<file path="config.mk">
export PLATFORM = ihp-sg13g2
export DESIGN_NAME = ifu_fetch
export DESIGN_NICKNAME = d
export VERILOG_FILES = /design/src/rtl/ifu_fetch_pkg.sv /design/src/rtl/ifu_fetch_fifo.sv /design/src/rtl/ifu_fetch.sv
export SDC_FILE = /design/constraint.sdc
export NUM_CORES = 1
export LEC_CHECK = 0
export ABC_AREA = 1
export CORE_UTILIZATION = 40
export CTS_BUF_LIST = sg13g2_buf_8
export DETAILED_ROUTE_END_ITERATION = 12
export DONT_BUFFER_PORTS = 1
export GPL_TIMING_DRIVEN = 1
export SYNTH_ARGS = -nofsm -noshare
export SYNTH_HDL_FRONTEND = slang
export SYNTH_SLANG_ARGS = --single-unit
</file>
<file path="constraint.sdc">
create_clock -name clk -period 3.35 [get_ports clk]
set_input_delay 0.1675 -clock clk [delete_from_list [all_inputs] [get_ports clk]]
set_output_delay 0.1675 -clock clk [all_outputs]
set_load 0.01 [all_outputs]
</file>
<file path="src/rtl/ifu_fetch_pkg.sv">
// Fetch stage shared types: buffer entry layout, FSM states, fetch exception codes.
// Imported by the fetch FIFO and the fetch stage top.
package ifu_fetch_pkg;

  localparam logic [3:0] EXC_INSTR_MISALIGN  = 4'd0;
  localparam logic [3:0] EXC_INSTR_ACC_FAULT = 4'd1;

  typedef struct packed {
    logic [63:0] pc;
    logic [31:0] inst;
    logic        exc;
    logic [3:0]  exc_code;
  } fetch_entry_t;

  typedef enum logic [1:0] {
    RUN,
    DRAIN,
    FENCE,
    HALT
  } ifu_state_e;

endpackage

</file>
<file path="src/rtl/ifu_fetch_fifo.sv">
// Fetch buffer: power-of-2 ring of fetch entries with synchronous flush.
// Head is read combinationally; flush overrides push and pop.
module ifu_fetch_fifo
  import ifu_fetch_pkg::*;
#(
  parameter int unsigned DEPTH = 4
) (
  input  logic                     clk,
  input  logic                     rst_n,
  input  logic                     push_i,
  input  fetch_entry_t             din_i,
  input  logic                     pop_i,
  input  logic                     flush_i,
  output logic [$clog2(DEPTH):0]   count_o,
  output fetch_entry_t             head_o
);

  localparam int unsigned AW = $clog2(DEPTH);
  localparam int unsigned CW = AW + 1;

  fetch_entry_t    mem_q [DEPTH];
  logic [AW-1:0]   wptr_q;
  logic [AW-1:0]   rptr_q;
  logic [CW-1:0]   cnt_q;
  logic            do_push;
  logic            do_pop;

  assign do_push = push_i & ~flush_i;
  assign do_pop  = pop_i & ~flush_i & (cnt_q != '0);

  always_ff @(posedge clk or negedge rst_n) begin
    if (!rst_n) begin
      wptr_q <= '0;
      rptr_q <= '0;
      cnt_q  <= '0;
    end else if (flush_i) begin
      wptr_q <= '0;
      rptr_q <= '0;
      cnt_q  <= '0;
    end else begin
      if (do_push) wptr_q <= wptr_q + AW'(1);
      if (do_pop)  rptr_q <= rptr_q + AW'(1);
      cnt_q <= cnt_q + CW'(do_push) - CW'(do_pop);
    end
  end

  always_ff @(posedge clk) begin
    if (do_push) mem_q[wptr_q] <= din_i;
  end

  assign count_o = cnt_q;
  assign head_o  = mem_q[rptr_q];

  a_no_overflow: assert property (
    @(posedge clk) disable iff (!rst_n)
    !(do_push && cnt_q == CW'(DEPTH))
  );

endmodule

</file>
<file path="src/rtl/ifu_fetch.sv">
// Instruction fetch stage: drives inst_bus, buffers fetched words, handles
// redirects, fence_i sequencing and fetch-side exceptions.
module ifu_fetch
  import ifu_fetch_pkg::*;
#(
  parameter logic [63:0] RESET_PC   = 64'h8000_0000,
  parameter int unsigned FIFO_DEPTH = 4
) (
  input  logic        clk,
  input  logic        rst_n,
  input  logic        redirect_en,
  input  logic [63:0] redirect_pc,
  input  logic        fence_i_req,
  output logic [63:0] ibus_addr,
  output logic        ibus_en,
  output logic        ibus_ready,
  output logic        ibus_fence_i,
  input  logic [31:0] ibus_rdata,
  input  logic        ibus_valid,
  input  logic        ibus_acc_err,
  output logic        out_valid,
  input  logic        out_ready,
  output logic [63:0] out_pc,
  output logic [31:0] out_inst,
  output logic        out_exc,
  output logic [3:0]  out_exc_code
);

  localparam int unsigned CW  = $clog2(FIFO_DEPTH) + 1;
  localparam int unsigned CW1 = CW + 1;

  ifu_state_e   state_q, state_d;
  logic [63:0]  addr_q, addr_d;
  logic [63:0]  tgt_q, tgt_d;
  logic         en_q, en_d;
  logic         fpend_q, fpend_d;
  logic         mis_q, mis_d;

  logic         hs;
  logic         push;
  logic         pop;
  logic         flush;
  logic         room;
  logic         redir_mis;
  fetch_entry_t push_ent;
  fetch_entry_t head;
  logic [CW-1:0] count;

  assign hs        = en_q & ibus_valid;
  assign pop       = (count != '0) & out_ready;
  assign redir_mis = redirect_pc[1:0] != 2'b00;
  // free slot after this edge, assuming any handshake this cycle is pushed
  assign room = (CW1'(count) + CW1'(hs)) < (CW1'(FIFO_DEPTH) + CW1'(pop));

  always_comb begin
    state_d  = state_q;
    addr_d   = addr_q;
    tgt_d    = tgt_q;
    en_d     = en_q;
    fpend_d  = fpend_q;
    mis_d    = mis_q;
    push     = 1'b0;
    flush    = 1'b0;
    push_ent = '{
      pc:       addr_q,
      inst:     ibus_acc_err ? 32'h0 : ibus_rdata,
      exc:      ibus_acc_err,
      exc_code: ibus_acc_err ? EXC_INSTR_ACC_FAULT : 4'h0
    };
    if (redirect_en) begin
      flush   = 1'b1;
      tgt_d   = redirect_pc;
      fpend_d = fence_i_req;
      mis_d   = redir_mis;
      if (en_q && !hs) begin
        state_d = DRAIN;
      end else begin
        addr_d = redirect_pc;
        en_d   = 1'b0;
        if (fence_i_req) begin
          state_d = FENCE;
        end else if (redir_mis) begin
          state_d = HALT;
        end else begin
          state_d = RUN;
          en_d    = 1'b1;
        end
      end
    end else begin
      unique case (state_q)
        RUN: begin
          if (hs) begin
            push = 1'b1;
            if (ibus_acc_err) begin
              en_d    = 1'b0;
              state_d = HALT;
            end else begin
              addr_d = addr_q + 64'd4;
              en_d   = room;
            end
          end else if (!en_q) begin
            en_d = room;
          end
        end
        DRAIN: begin
          if (hs) begin
            addr_d = tgt_q;
            en_d   = 1'b0;
            if (fpend_q) begin
              state_d = FENCE;
            end else if (mis_q) begin
              state_d = HALT;
            end else begin
              state_d = RUN;
              en_d    = 1'b1;
            end
          end
        end
        FENCE: begin
          fpend_d = 1'b0;
          addr_d  = tgt_q;
          en_d    = 1'b0;
          if (mis_q) begin
            state_d = HALT;
          end else begin
            state_d = RUN;
            en_d    = 1'b1;
          end
        end
        HALT: begin
          en_d = 1'b0;
          if (mis_q) begin
            push     = 1'b1;
            mis_d    = 1'b0;
            push_ent = '{
              pc:       tgt_q,
              inst:     32'h0,
              exc:      1'b1,
              exc_code: EXC_INSTR_MISALIGN
            };
          end
        end
        default: ;
      endcase
    end
  end

  always_ff @(posedge clk or negedge rst_n) begin
    if (!rst_n) begin
      state_q <= RUN;
      addr_q  <= RESET_PC;
      tgt_q   <= RESET_PC;
      en_q    <= 1'b0;
      fpend_q <= 1'b0;
      mis_q   <= 1'b0;
    end else begin
      state_q <= state_d;
      addr_q  <= addr_d;
      tgt_q   <= tgt_d;
      en_q    <= en_d;
      fpend_q <= fpend_d;
      mis_q   <= mis_d;
    end
  end

  ifu_fetch_fifo #(
    .DEPTH (FIFO_DEPTH)
  ) u_fifo (
    .clk     (clk),
    .rst_n   (rst_n),
    .push_i  (push),
    .din_i   (push_ent),
    .pop_i   (pop),
    .flush_i (flush),
    .count_o (count),
    .head_o  (head)
  );

  assign ibus_addr    = addr_q;
  assign ibus_en      = en_q;
  assign ibus_ready   = en_q;
  assign ibus_fence_i = state_q == FENCE;

  assign out_valid    = count != '0;
  assign out_pc       = head.pc;
  assign out_inst     = head.inst;
  assign out_exc      = head.exc;
  assign out_exc_code = head.exc_code;

endmodule

</file>
==> key figures, run 1 <==
Drt
  • # DRC: 0
  • Post-DR vias/cell: 6.08
  • Final antenna-violating net count: 0
  • TritonRoute pass-1 iters: 4
  • WL final: 109,000 microns
  • Vias: 20,200
  • DR iter-0 viols: 1,090
  • Avg WL per Cell: 32.8 microns

Finish
  • Share of post-route cells with drive strength above 1: 3.86%
  • ANT cells: 0
  • Area Overhead vs Synth: 15.0%
  • Reg area: 0.0261 sq mm
  • Fillers: 6,893
  • Area of the multi-input gates: 0.0190 sq mm
  • Finished Layout Cells: 3,319
  • Nets: 3,407

Placement
  • Post-DP HPWL: 80,100 microns
  • Placed cell count: 3,051
  • IO Port Bufs: 0
  • Gpl congestion: 0.541

Floorplan
  • Io pins: 272
  • Taps Inserted: 0
  • Cell row count: 91
  • Die height: 381 microns
  • Initial Utilization: 40.3%
  • Core ar.: 0.119 sq mm
  • Chip width: 381 microns
  • Die area: 0.145 sq mm

GRT
  • Vias in the first global route: 20,700
  • Antenna violations before repair: 0
  • Total track usage: 9.40%
  • Largest net degree at the start of global routing: 116
  • Global-route wire length before repair: 157,000 microns
  • Gr ovfl total: 0

Critical path
  • CP required: 3.60 ns
  • Crit. Startpoint: ibus_addr[4]$_DFFE_PN0P_
  • R2r setup slk: 0.36 ns
  • Crit-path max cell delay: 0.40 ns
  • Worst path cell trace: nand3_1, nor3_2, nand4_1, nor3_1, nand4_1, nor3_1, inv_1, nor3_1, nand2b_1, nor2b_1, nand2_1, xnor2_1, o21ai_1, a21oi_1
  • Crit path DAT: 3.25 ns
  • Peak fanout along the critical path: 7
  • CP Capture Point: ibus_addr[58]$_DFFE_PN0P_
  • CP Class: reg -> reg
  • Crit end category: register
  • R2R Path Start: ibus_addr[4]$_DFFE_PN0P_
  • Capturing point of the worst reg2reg path: ibus_addr[58]$_DFFE_PN0P_
  • Most used cell, CP: nor3_1
  • R2R depth: 14
  • Setup crit start kind: register
  • Crit-path slowest cell: nand4_1

Power and ir drop
  • Internal: 14.4 mW
  • Power Total: 20.3 mW
  • Lkg Pwr: 4270 nW
  • Switch Pwr: 5.86 mW
  • Sw Share: 28.9%
  • Clk network pwr share: 18.8%
  • Reg power frac: 56.6%
  • Max VDD drop: 0.0146 V
  • Part of the power in combinational logic: 24.7%
  • Cell Pwr Density: 368 mW/mm^2

Clock tree
  • Max Buffers Root-to-Sink: 3
  • CTS resizes: 0
  • Hold-fix buffers, CTS: 121
  • Clock transition at the registers of the reported paths: 0.03 ns
  • Worst-Skew Late Latency: 0.38 ns
  • Clock sink total: 532
  • CTS buffer count: 84
  • Setup Buffers After CTS: 0
  • CTS tree: built
  • CTS root buf: buf_8
  • H-tree depth: 4

Synth
  • Distinct cells, synth: 32
  • Syn Area/Cell: 17.8 sq um
  • Warnings from Yosys: 1
  • Post-synth top area cell: dfrbpq_1
  • Mapped Cells: 2,695
  • Seq/Total Area, Yosys: 54.4%
  • Mapped cell area: 0.0479 sq mm
  • Yosys top cell area share: 54.4%
  • Area contributors post-synth: dfrbpq_1 (54%), mux2_1 (15%), nand2_1 (6.3%), a21oi_1 (5.3%), buf_1 (3.9%)
  • Post-synthesis register bit count: 532

Status
  • Outcome: finished, violations left
  • Failing checks: negative hold slack, max-fanout violations

Worst hold path
  • Hold WC Path Type: in -> reg

STA
  • Clock Skews: 0.0169 ns
  • Worst rel slew slack: 79.1%
  • RSZ-0062 raised after global routing: no
  • Setup TNS: 0 ns
  • Max-fanout violation count: 1
  • Final Max Slew Viols: 0
  • Final hold violations: 18
  • Setup violations, final: 0
  • Slew @ Worst Pin: 0.524 ns
  • Period utilization: 89.3%
  • Min cycle time layout: 2.99 ns
  • WHS: -0.0367 ns
  • Fmax: 334 MHz

Job
  • Max Cap Viol: 0
==> cells by family after synthesis <==
kind of cell,count (synthesis),synth area share (%)
simple gates,682,11.5
buf+inv,437,6.04
xor+xnor,26,0.787
flops,532,54.4
other cells,2,0.0303
compound gates,623,12.4
mux,393,14.9
==> how the worst min path moves through the flow <==
stage,slack [ns],cells past startpoint,start,endpoint
finish,-0.04,2,redirect_en,tgt_q[22]$_DFFE_PN0P_
global route,0.00008,2,ibus_rdata[22],u_fifo.mem_q[0][27]$_DFFE_PP_
CTS,0.00008,3,redirect_en,ibus_addr[17]$_DFFE_PN0P_
detailed placement,0.26,1,redirect_pc[31],tgt_q[31]$_DFFE_PN1P_
global placement,0.25,1,redirect_pc[31],tgt_q[31]$_DFFE_PN1P_
floorplan,0.25,1,redirect_pc[31],tgt_q[31]$_DFFE_PN1P_
==> registers in the layout (all words and copies together), names as in the netlist <==
name and cells:
fpend_q 1, ibus_en 1, u_fifo.rptr_q 2, u_fifo.wptr_q 2
ibus_addr 64, u_fifo.count_o 3, tgt_q 64, u_fifo.mem_q 392
mis_q 1, state_q 2
==> cells in the mapped netlist <==
cell type and instances:
a21o_1 6, buf_2 2, nand2_1 413, nor2b_2 2
nand3b_1 1, nor2b_1 87, buf_4 2, nor3_2 8
inv_1 172, and3_1 1, and2_1 3, mux2_1 393
buf_8 1, nand2_2 5, a221oi_1 3, a21oi_1 282
nor4_1 5, nor3_1 26, nor2_1 45, nand4_1 16
nand2b_1 15, nor2_2 5, a22oi_1 145, tielo 1
o21ai_1 186, dfrbpq_1 532, nor4_2 1, nand3_1 49
xnor2_1 26, tiehi 1, buf_1 260, a21oi_2 1
==> power groups by stage <==
stage / Combinational [mW] / Clock (mW) / Sequential (mW)
2_1_floorplan: 3.54 / 0 / 11.1
3_3_place_gp: 4.84 / 0 / 11.6
3_5_place_dp: 4.88 / 0 / 11.6
4_1_cts: 5.05 / 3.86 / 11.5
5_1_grt: 5.61 / 4.09 / 11.6
6_report: 5.01 / 3.81 / 11.5
==> placed cells by master, fill, tap and decap left out, drive strengths merged <==
master	instances
dfrbpq	532
nand2	418
mux2	393
tiehi	392
buf	368
a21oi	283
o21ai	186
inv	176
a22oi	145
dlygate4sd3	124
nor2b	89
nor2	50
nand3	49
nor3	34
xnor2	26
nand4	16
nand2b	15
a21o	6
nor4	6
and2	3
a221oi	3
tielo	3
and3	1
nand3b	1
==> layer usage <==
metal   vias up  GRT usage, %  wire, microns
Metal1    10400             -              -
Metal3      385          16.7          53100
Metal4        4             0           2360
Metal2     9369          21.2          53400
Metal5        -             0             21
==> metrics by stage <==
step,hold slack [ns],utilization (%),cell area [sq um],setup slack (ns)
final,-0.0367,46.4,55100,0.359
after global placement,0.254,42.5,50500,0.480
after global routing,0.0000792,46.4,55100,0.0222
after floorplan,0.250,-,50800,1.34
after CTS,0.0000833,46.1,54800,0.141
after detailed placement,0.261,42.5,50500,0.380
==> worst max-delay path: cells and delay by family, from the launching register on <==
family | cells | cell delay, ns
buf+inv | 1 | 0.09
xor+xnor | 1 | 0.11
simple gates | 10 | 2.24
compound gates | 2 | 0.17
flops | 1 | 0.25
==> final cells by class <==
type	count	share of cell area (%)
sequential	532	47.3
multi-input combinational	1724	34.4
timing repair buffer	395	7.27
clock inverter	4	0.0395
inverter	172	1.70
tie	395	5.20
clock buffer	97	4.15
(Power assumes the default switching activity.)
==> inputs of run 2 (changes only) <==
CELL_PAD_IN_SITES_DETAIL_PLACEMENT = 0   (was not set)
CELL_PAD_IN_SITES_GLOBAL_PLACEMENT = 1   (was not set)
PLACE_DENSITY_LB_ADDON = 0.1   (was not set)
==> run 2 against run 1 <==
The run still ends with negative hold slack, max-fanout violations unresolved. Critical path depth increased by 1. Routed wire length increased by 1.8%. Clock power about the same. Final cell count increased by 0.39%. Global-route usage increased by 0.32 points. Critical endpoint unchanged.
==> key figures, run 2 (synthesis gave the netlist of run 1 again) <==
Finish
  • Finished Cell Area: 0.0557 sq mm
  • Number of flip-flops in the largest register: 392
  • Largest Register: u_fifo.mem_q
  • ANT cells: 0
  • Share of post-route cells with drive strength above 1: 3.99%
  • Finished Layout Cells: 3,332
  • Most frequent cells in the layout: dfrbpq_1 (532), nand2_1 (413), mux2_1 (393)
  • Area Overhead vs Synth: 16.2%
  • Reg area: 0.0261 sq mm
  • Nets: 3,422
  • Commonest non-fill, non-tap cell in the layout: dfrbpq_1
  • Area of the multi-input gates: 0.0190 sq mm
  • Finished Core Util: 46.9%
  • Fillers: 6,972

Critical path
  • R2r setup slk: 0.39 ns
  • Peak fanout along the critical path: 7
  • Setup crit start kind: register
  • Crit path DAT: 3.22 ns
  • CP Class: reg -> reg
  • R2R depth: 15
  • CP required: 3.61 ns
  • Crit end category: register

STA
  • Clock Skews: 0.0182 ns
  • Min cycle time layout: 2.96 ns
  • Final hold violations: 13
  • Max-fanout violation count: 3
  • Setup ws final: 0.385 ns
  • Fmax: 337 MHz
  • Worst rel slew slack: 78.5%
  • Setup violations, final: 0
  • WHS: -0.0213 ns
  • RSZ-0062 raised after global routing: no
  • Final Max Slew Viols: 0
  • Period utilization: 88.5%
  • Setup TNS: 0 ns
  • Slew @ Worst Pin: 0.540 ns

Power and ir drop
  • Power Total: 20.3 mW
  • Cell Pwr Density: 364 mW/mm^2
  • Max VDD drop: 0.00667 V
  • Lkg Pwr: 4230 nW

Status
  • Failing checks: negative hold slack, max-fanout violations
  • Outcome: finished, violations left

Floorplan
  • Die area: 0.145 sq mm
  • Die height: 381 microns
  • Cell row count: 91
  • Initial Utilization: 40.3%
  • Chip width: 381 microns
  • Io pins: 272
  • Core ar.: 0.119 sq mm
  • Taps Inserted: 0

Clock tree
  • CTS resizes: 0
  • CTS buffer count: 84
  • Worst-Skew Late Latency: 0.39 ns
  • CTS tree: built
  • CTS root buf: buf_8
  • H-tree depth: 4
  • Setup Buffers After CTS: 0
  • Clock transition at the registers of the reported paths: 0.04 ns
  • Clock sink total: 532
  • Max Buffers Root-to-Sink: 3
  • Hold-fix buffers, CTS: 159

GRT
  • Global-route wire length before repair: 162,000 microns
  • Largest net degree at the start of global routing: 141
  • Gr ovfl total: 0
  • Vias in the first global route: 21,200
  • Antenna violations before repair: 0
  • Total track usage: 9.72%

Drt
  • WL final: 111,000 microns
  • # DRC: 0
  • DR iter-0 viols: 923
  • TritonRoute pass-1 iters: 4
  • Vias: 19,900
  • Final antenna-violating net count: 0
  • Post-DR vias/cell: 5.98
  • Avg WL per Cell: 33.3 microns

Placement
  • Post-Place Setup Slack: 0.423 ns
  • Placed Area: 0.0506 sq mm
  • IO Port Bufs: 0
  • Placed cell count: 3,056
  • Post-DP HPWL: 82,500 microns
  • Gpl congestion: 0.530

Worst hold path
  • Hold Path Stages: 3
  • Hold WC Path Type: in -> reg

Job
  • Max Cap Viol: 0
==> run 2: changes by cell type in the layout (fill, tap and decap cells not counted) <==
cell           delta
inv_2             +2
dlygate4sd3_1    +40
buf_16            +2
buf_4             +3
inv_1             -4
buf_1            -28
buf_2             -2
==> run 2: worst max-delay path, stage by stage (launching register included) <==
cell and delay, ns:
dfrbpq_1 0.26, nand3_1 0.23, nor3_2 0.26, nand4_1 0.14
buf_1 0.17, nor3_1 0.16, nand4_1 0.24, nor3_1 0.27
inv_1 0.10, nor3_1 0.22, nand2b_1 0.16, nor2b_1 0.23
nand2_1 0.11, xnor2_1 0.11, o21ai_1 0.10, a21oi_1 0.07
==> run 2: final timing paths <==
check / endpoint / start
min reg2reg: u_fifo.mem_q[2][4]$_DFFE_PP_ / u_fifo.mem_q[2][4]$_DFFE_PP_
max reg2reg: ibus_addr[58]$_DFFE_PN0P_ / ibus_addr[4]$_DFFE_PN0P_
max in group asynchronous: tgt_q[14]$_DFFE_PN0P_ / rst_n
min: ibus_addr[22]$_DFFE_PN0P_ / redirect_en
max: ibus_addr[58]$_DFFE_PN0P_ / ibus_addr[4]$_DFFE_PN0P_
min in group asynchronous: tgt_q[40]$_DFFE_PN0P_ / rst_n
==> run 2: where the power goes <==
part	internal, mW	switching, mW	total (mW)
Clock	2.13	1.69	3.83
Sequential	10.6	0.844	11.4
Combinational	1.75	3.28	5.04
Total	14.5	5.82	20.3
==> run 2: layer usage <==
metal | track usage [%] | vias to the layer above | routed length, microns
Metal4 | 0 | 0 | 1180
Metal1 | - | 10400 | -
Metal5 | 0 | - | 0
Metal2 | 21.2 | 9277 | 53600
Metal3 | 17.9 | 210 | 56100
==> run 2: layout make-up <==
class,count,share of cell area [%]
flip-flops and latches,532,46.8
multi-input cells,1724,34.0
clock buffers,97,4.11
clock inverters,2,0.0261
inverters,172,1.68
tie cells,395,5.15
repair buffers,410,8.21
==> inputs of run 3 (changes only) <==
CORE_MARGIN = 30   (was not set)
==> run 3 against run 2 <==
The flow still finishes with violations (negative hold slack, max-fanout violations). Clock skew up 0.0029 ns. Largest cell class unchanged. Via count up 1.8%. First-iteration DRC count up 1.8%. Sequential power about the same. Sequential share of layout area down 0.17 points. Register-to-register slack about the same. Flip-flop and latch count unchanged. Routed wire length up 4.7%. Utilization up 0.17 points. Combinational power up 2%.
==> key figures, run 3 (synthesis gave the netlist of run 1 again) <==
Drt
  • # DRC: 0
  • DR iter-0 viols: 940
  • Metal4 wire len: 1540 microns
  • Post-DR vias/cell: 6.05
  • Final antenna-violating net count: 0
  • TritonRoute pass-1 iters: 5
  • WL Metal2: 56,300 microns
  • WL final: 116,000 microns
  • Vias: 20,300
  • Avg WL per Cell: 34.6 microns
  • Wire length on Metal3: 58,200 microns

Power and ir drop
  • Max VDD drop: 0.00541 V
  • Lkg Pwr: 4230 nW
  • Cell Pwr Density: 366 mW/mm^2

Worst hold path
  • Min-delay src: redirect_en
  • Hold path endpoint: tgt_q[15]$_DFFE_PN0P_
  • Hold WC Path Type: in -> reg
  • Hold Path Stages: 1

Placement
  • Gpl congestion: 0.537
  • Post-DP HPWL: 86,600 microns
  • IO Port Bufs: 0

GRT
  • Global-route wire length before repair: 167,000 microns
  • Gr ovfl total: 0
  • Vias in the first global route: 21,400
  • Antenna violations before repair: 0
  • Largest net degree at the start of global routing: 149
  • Total track usage: 8.88%

Critical path
  • CP required: 3.62 ns
  • R2R Path Start: ibus_addr[4]$_DFFE_PN0P_
  • Crit path DAT: 3.24 ns
  • CP Class: reg -> reg
  • Setup crit start kind: register
  • R2R depth: 14
  • Peak fanout along the critical path: 5
  • R2r setup slk: 0.38 ns
  • Crit end category: register
  • Capturing point of the worst reg2reg path: ibus_addr[58]$_DFFE_PN0P_

Floorplan
  • Core ar.: 0.119 sq mm
  • Cell row count: 91
  • Io pins: 272
  • Taps Inserted: 0
  • Die area: 0.165 sq mm
  • Chip width: 406 microns
  • Die height: 406 microns
  • Initial Utilization: 40.3%

Clock tree
  • CTS buffer count: 84
  • CTS root buf: buf_8
  • Worst-Skew Late Latency: 0.40 ns
  • Clock sink total: 532
  • CTS tree: built
  • H-tree depth: 4
  • Clock transition at the registers of the reported paths: 0.04 ns
  • Max Buffers Root-to-Sink: 3
  • Setup Buffers After CTS: 0

STA
  • WHS: -0.0307 ns
  • Fmax: 336 MHz
  • Worst rel slew slack: 76.7%
  • Final Max Slew Viols: 0
  • Setup violations, final: 0
  • Period utilization: 88.8%
  • Slew @ Worst Pin: 0.583 ns
  • RSZ-0062 raised after global routing: no
  • Min cycle time layout: 2.97 ns
  • Setup TNS: 0 ns
  • Max-fanout violation count: 1
  • Clock Skews: 0.0211 ns
  • Final hold violations: 22

Finish
  • Most frequent cells in the layout: dfrbpq_1 (532), nand2_1 (413), mux2_1 (393)
  • Number of flip-flops in the largest register: 392
  • Area of the multi-input gates: 0.0190 sq mm
  • Nets: 3,444
  • Reg area: 0.0261 sq mm
  • Area Overhead vs Synth: 16.6%
  • Share of post-route cells with drive strength above 1: 4.00%
  • ANT cells: 0
  • Commonest non-fill, non-tap cell in the layout: dfrbpq_1
  • Fillers: 6,949
  • Largest Register: u_fifo.mem_q

Status
  • Outcome: finished, violations left
  • Failing checks: negative hold slack, max-fanout violations

Job
  • Max Cap Viol: 0
==> run 3: changes by cell type in the layout (fill, tap and decap cells not counted) <==
cell,before,now
inv_2,2,0
buf_1,234,242
buf_4,3,1
inv_4,0,1
buf_16,2,0
buf_8,97,98
dlygate4sd3_1,164,176
buf_2,7,12
==> run 3: final cells by class <==
class | count | area share, %
clock inverters | 1 | 0.0195
tie cells | 395 | 5.13
inverters | 172 | 1.67
repair buffers | 432 | 8.55
multi-input cells | 1724 | 33.9
clock buffers | 97 | 4.09
flip-flops and latches | 532 | 46.6
==> run 3: routing by layer <==
layer	part of all wire [%]	vias up	track usage, %
Metal5	0.015	-	0
Metal3	50	260	16.3
Metal1	-	10500	-
Metal4	1.3	2	0.0177
Metal2	49	9541	19.4
==> run 3: stage by stage <==
stage                     util [%]  power (mW)  setup slack (ns)  cell area [sq um]  instances
after floorplan                  -        14.7              1.34              50800       3088
after global placement        42.5        16.6             0.434              50500       3052
after detailed placement      42.5        16.6             0.377              50500       3052
after CTS                     46.8        20.7             0.378              55600       3320
after global routing          47.0        21.6            0.0763              55900       3353
final                         47.0        20.4             0.377              55900       3353
==> run 3: power breakdown <==
group	internal [mW]	switching, mW	total, mW
registers	10.6	0.851	11.4
logic	1.76	3.38	5.14
clock network	2.13	1.71	3.85
==> run 3: worst max-delay path, cell delays in order (launching register included) <==
cell and delay (ns):
dfrbpq_1 0.25, nand3_1 0.29, nor3_2 0.23, nand4_1 0.24, nor3_1 0.16, nand4_1 0.26
nor3_1 0.27, inv_1 0.11, nor3_1 0.23, nand2b_1 0.16, nor2b_1 0.24, nand2_1 0.11
xnor2_1 0.12, o21ai_1 0.10, a21oi_1 0.07
==> run 3: timing repair <==
item,4_1_cts,5_1_grt
resized for setup,0,0
endpoints found under the hold margin,300,10
hold buffers,170,6
==> run 3: worst max-delay path by stage <==
stage                                   from                         to  slack [ns]  cells after the start
floorplan           ibus_addr[4]$_DFFE_PN0P_  ibus_addr[48]$_DFFE_PN0P_        1.34                     18
global placement    ibus_addr[4]$_DFFE_PN0P_  ibus_addr[58]$_DFFE_PN0P_        0.43                     14
detailed placement  ibus_addr[4]$_DFFE_PN0P_  ibus_addr[58]$_DFFE_PN0P_        0.38                     14
CTS                 ibus_addr[4]$_DFFE_PN0P_  ibus_addr[58]$_DFFE_PN0P_        0.38                     14
global route        ibus_addr[4]$_DFFE_PN0P_  ibus_addr[58]$_DFFE_PN0P_        0.08                     14
finish              ibus_addr[4]$_DFFE_PN0P_  ibus_addr[58]$_DFFE_PN0P_        0.38                     14
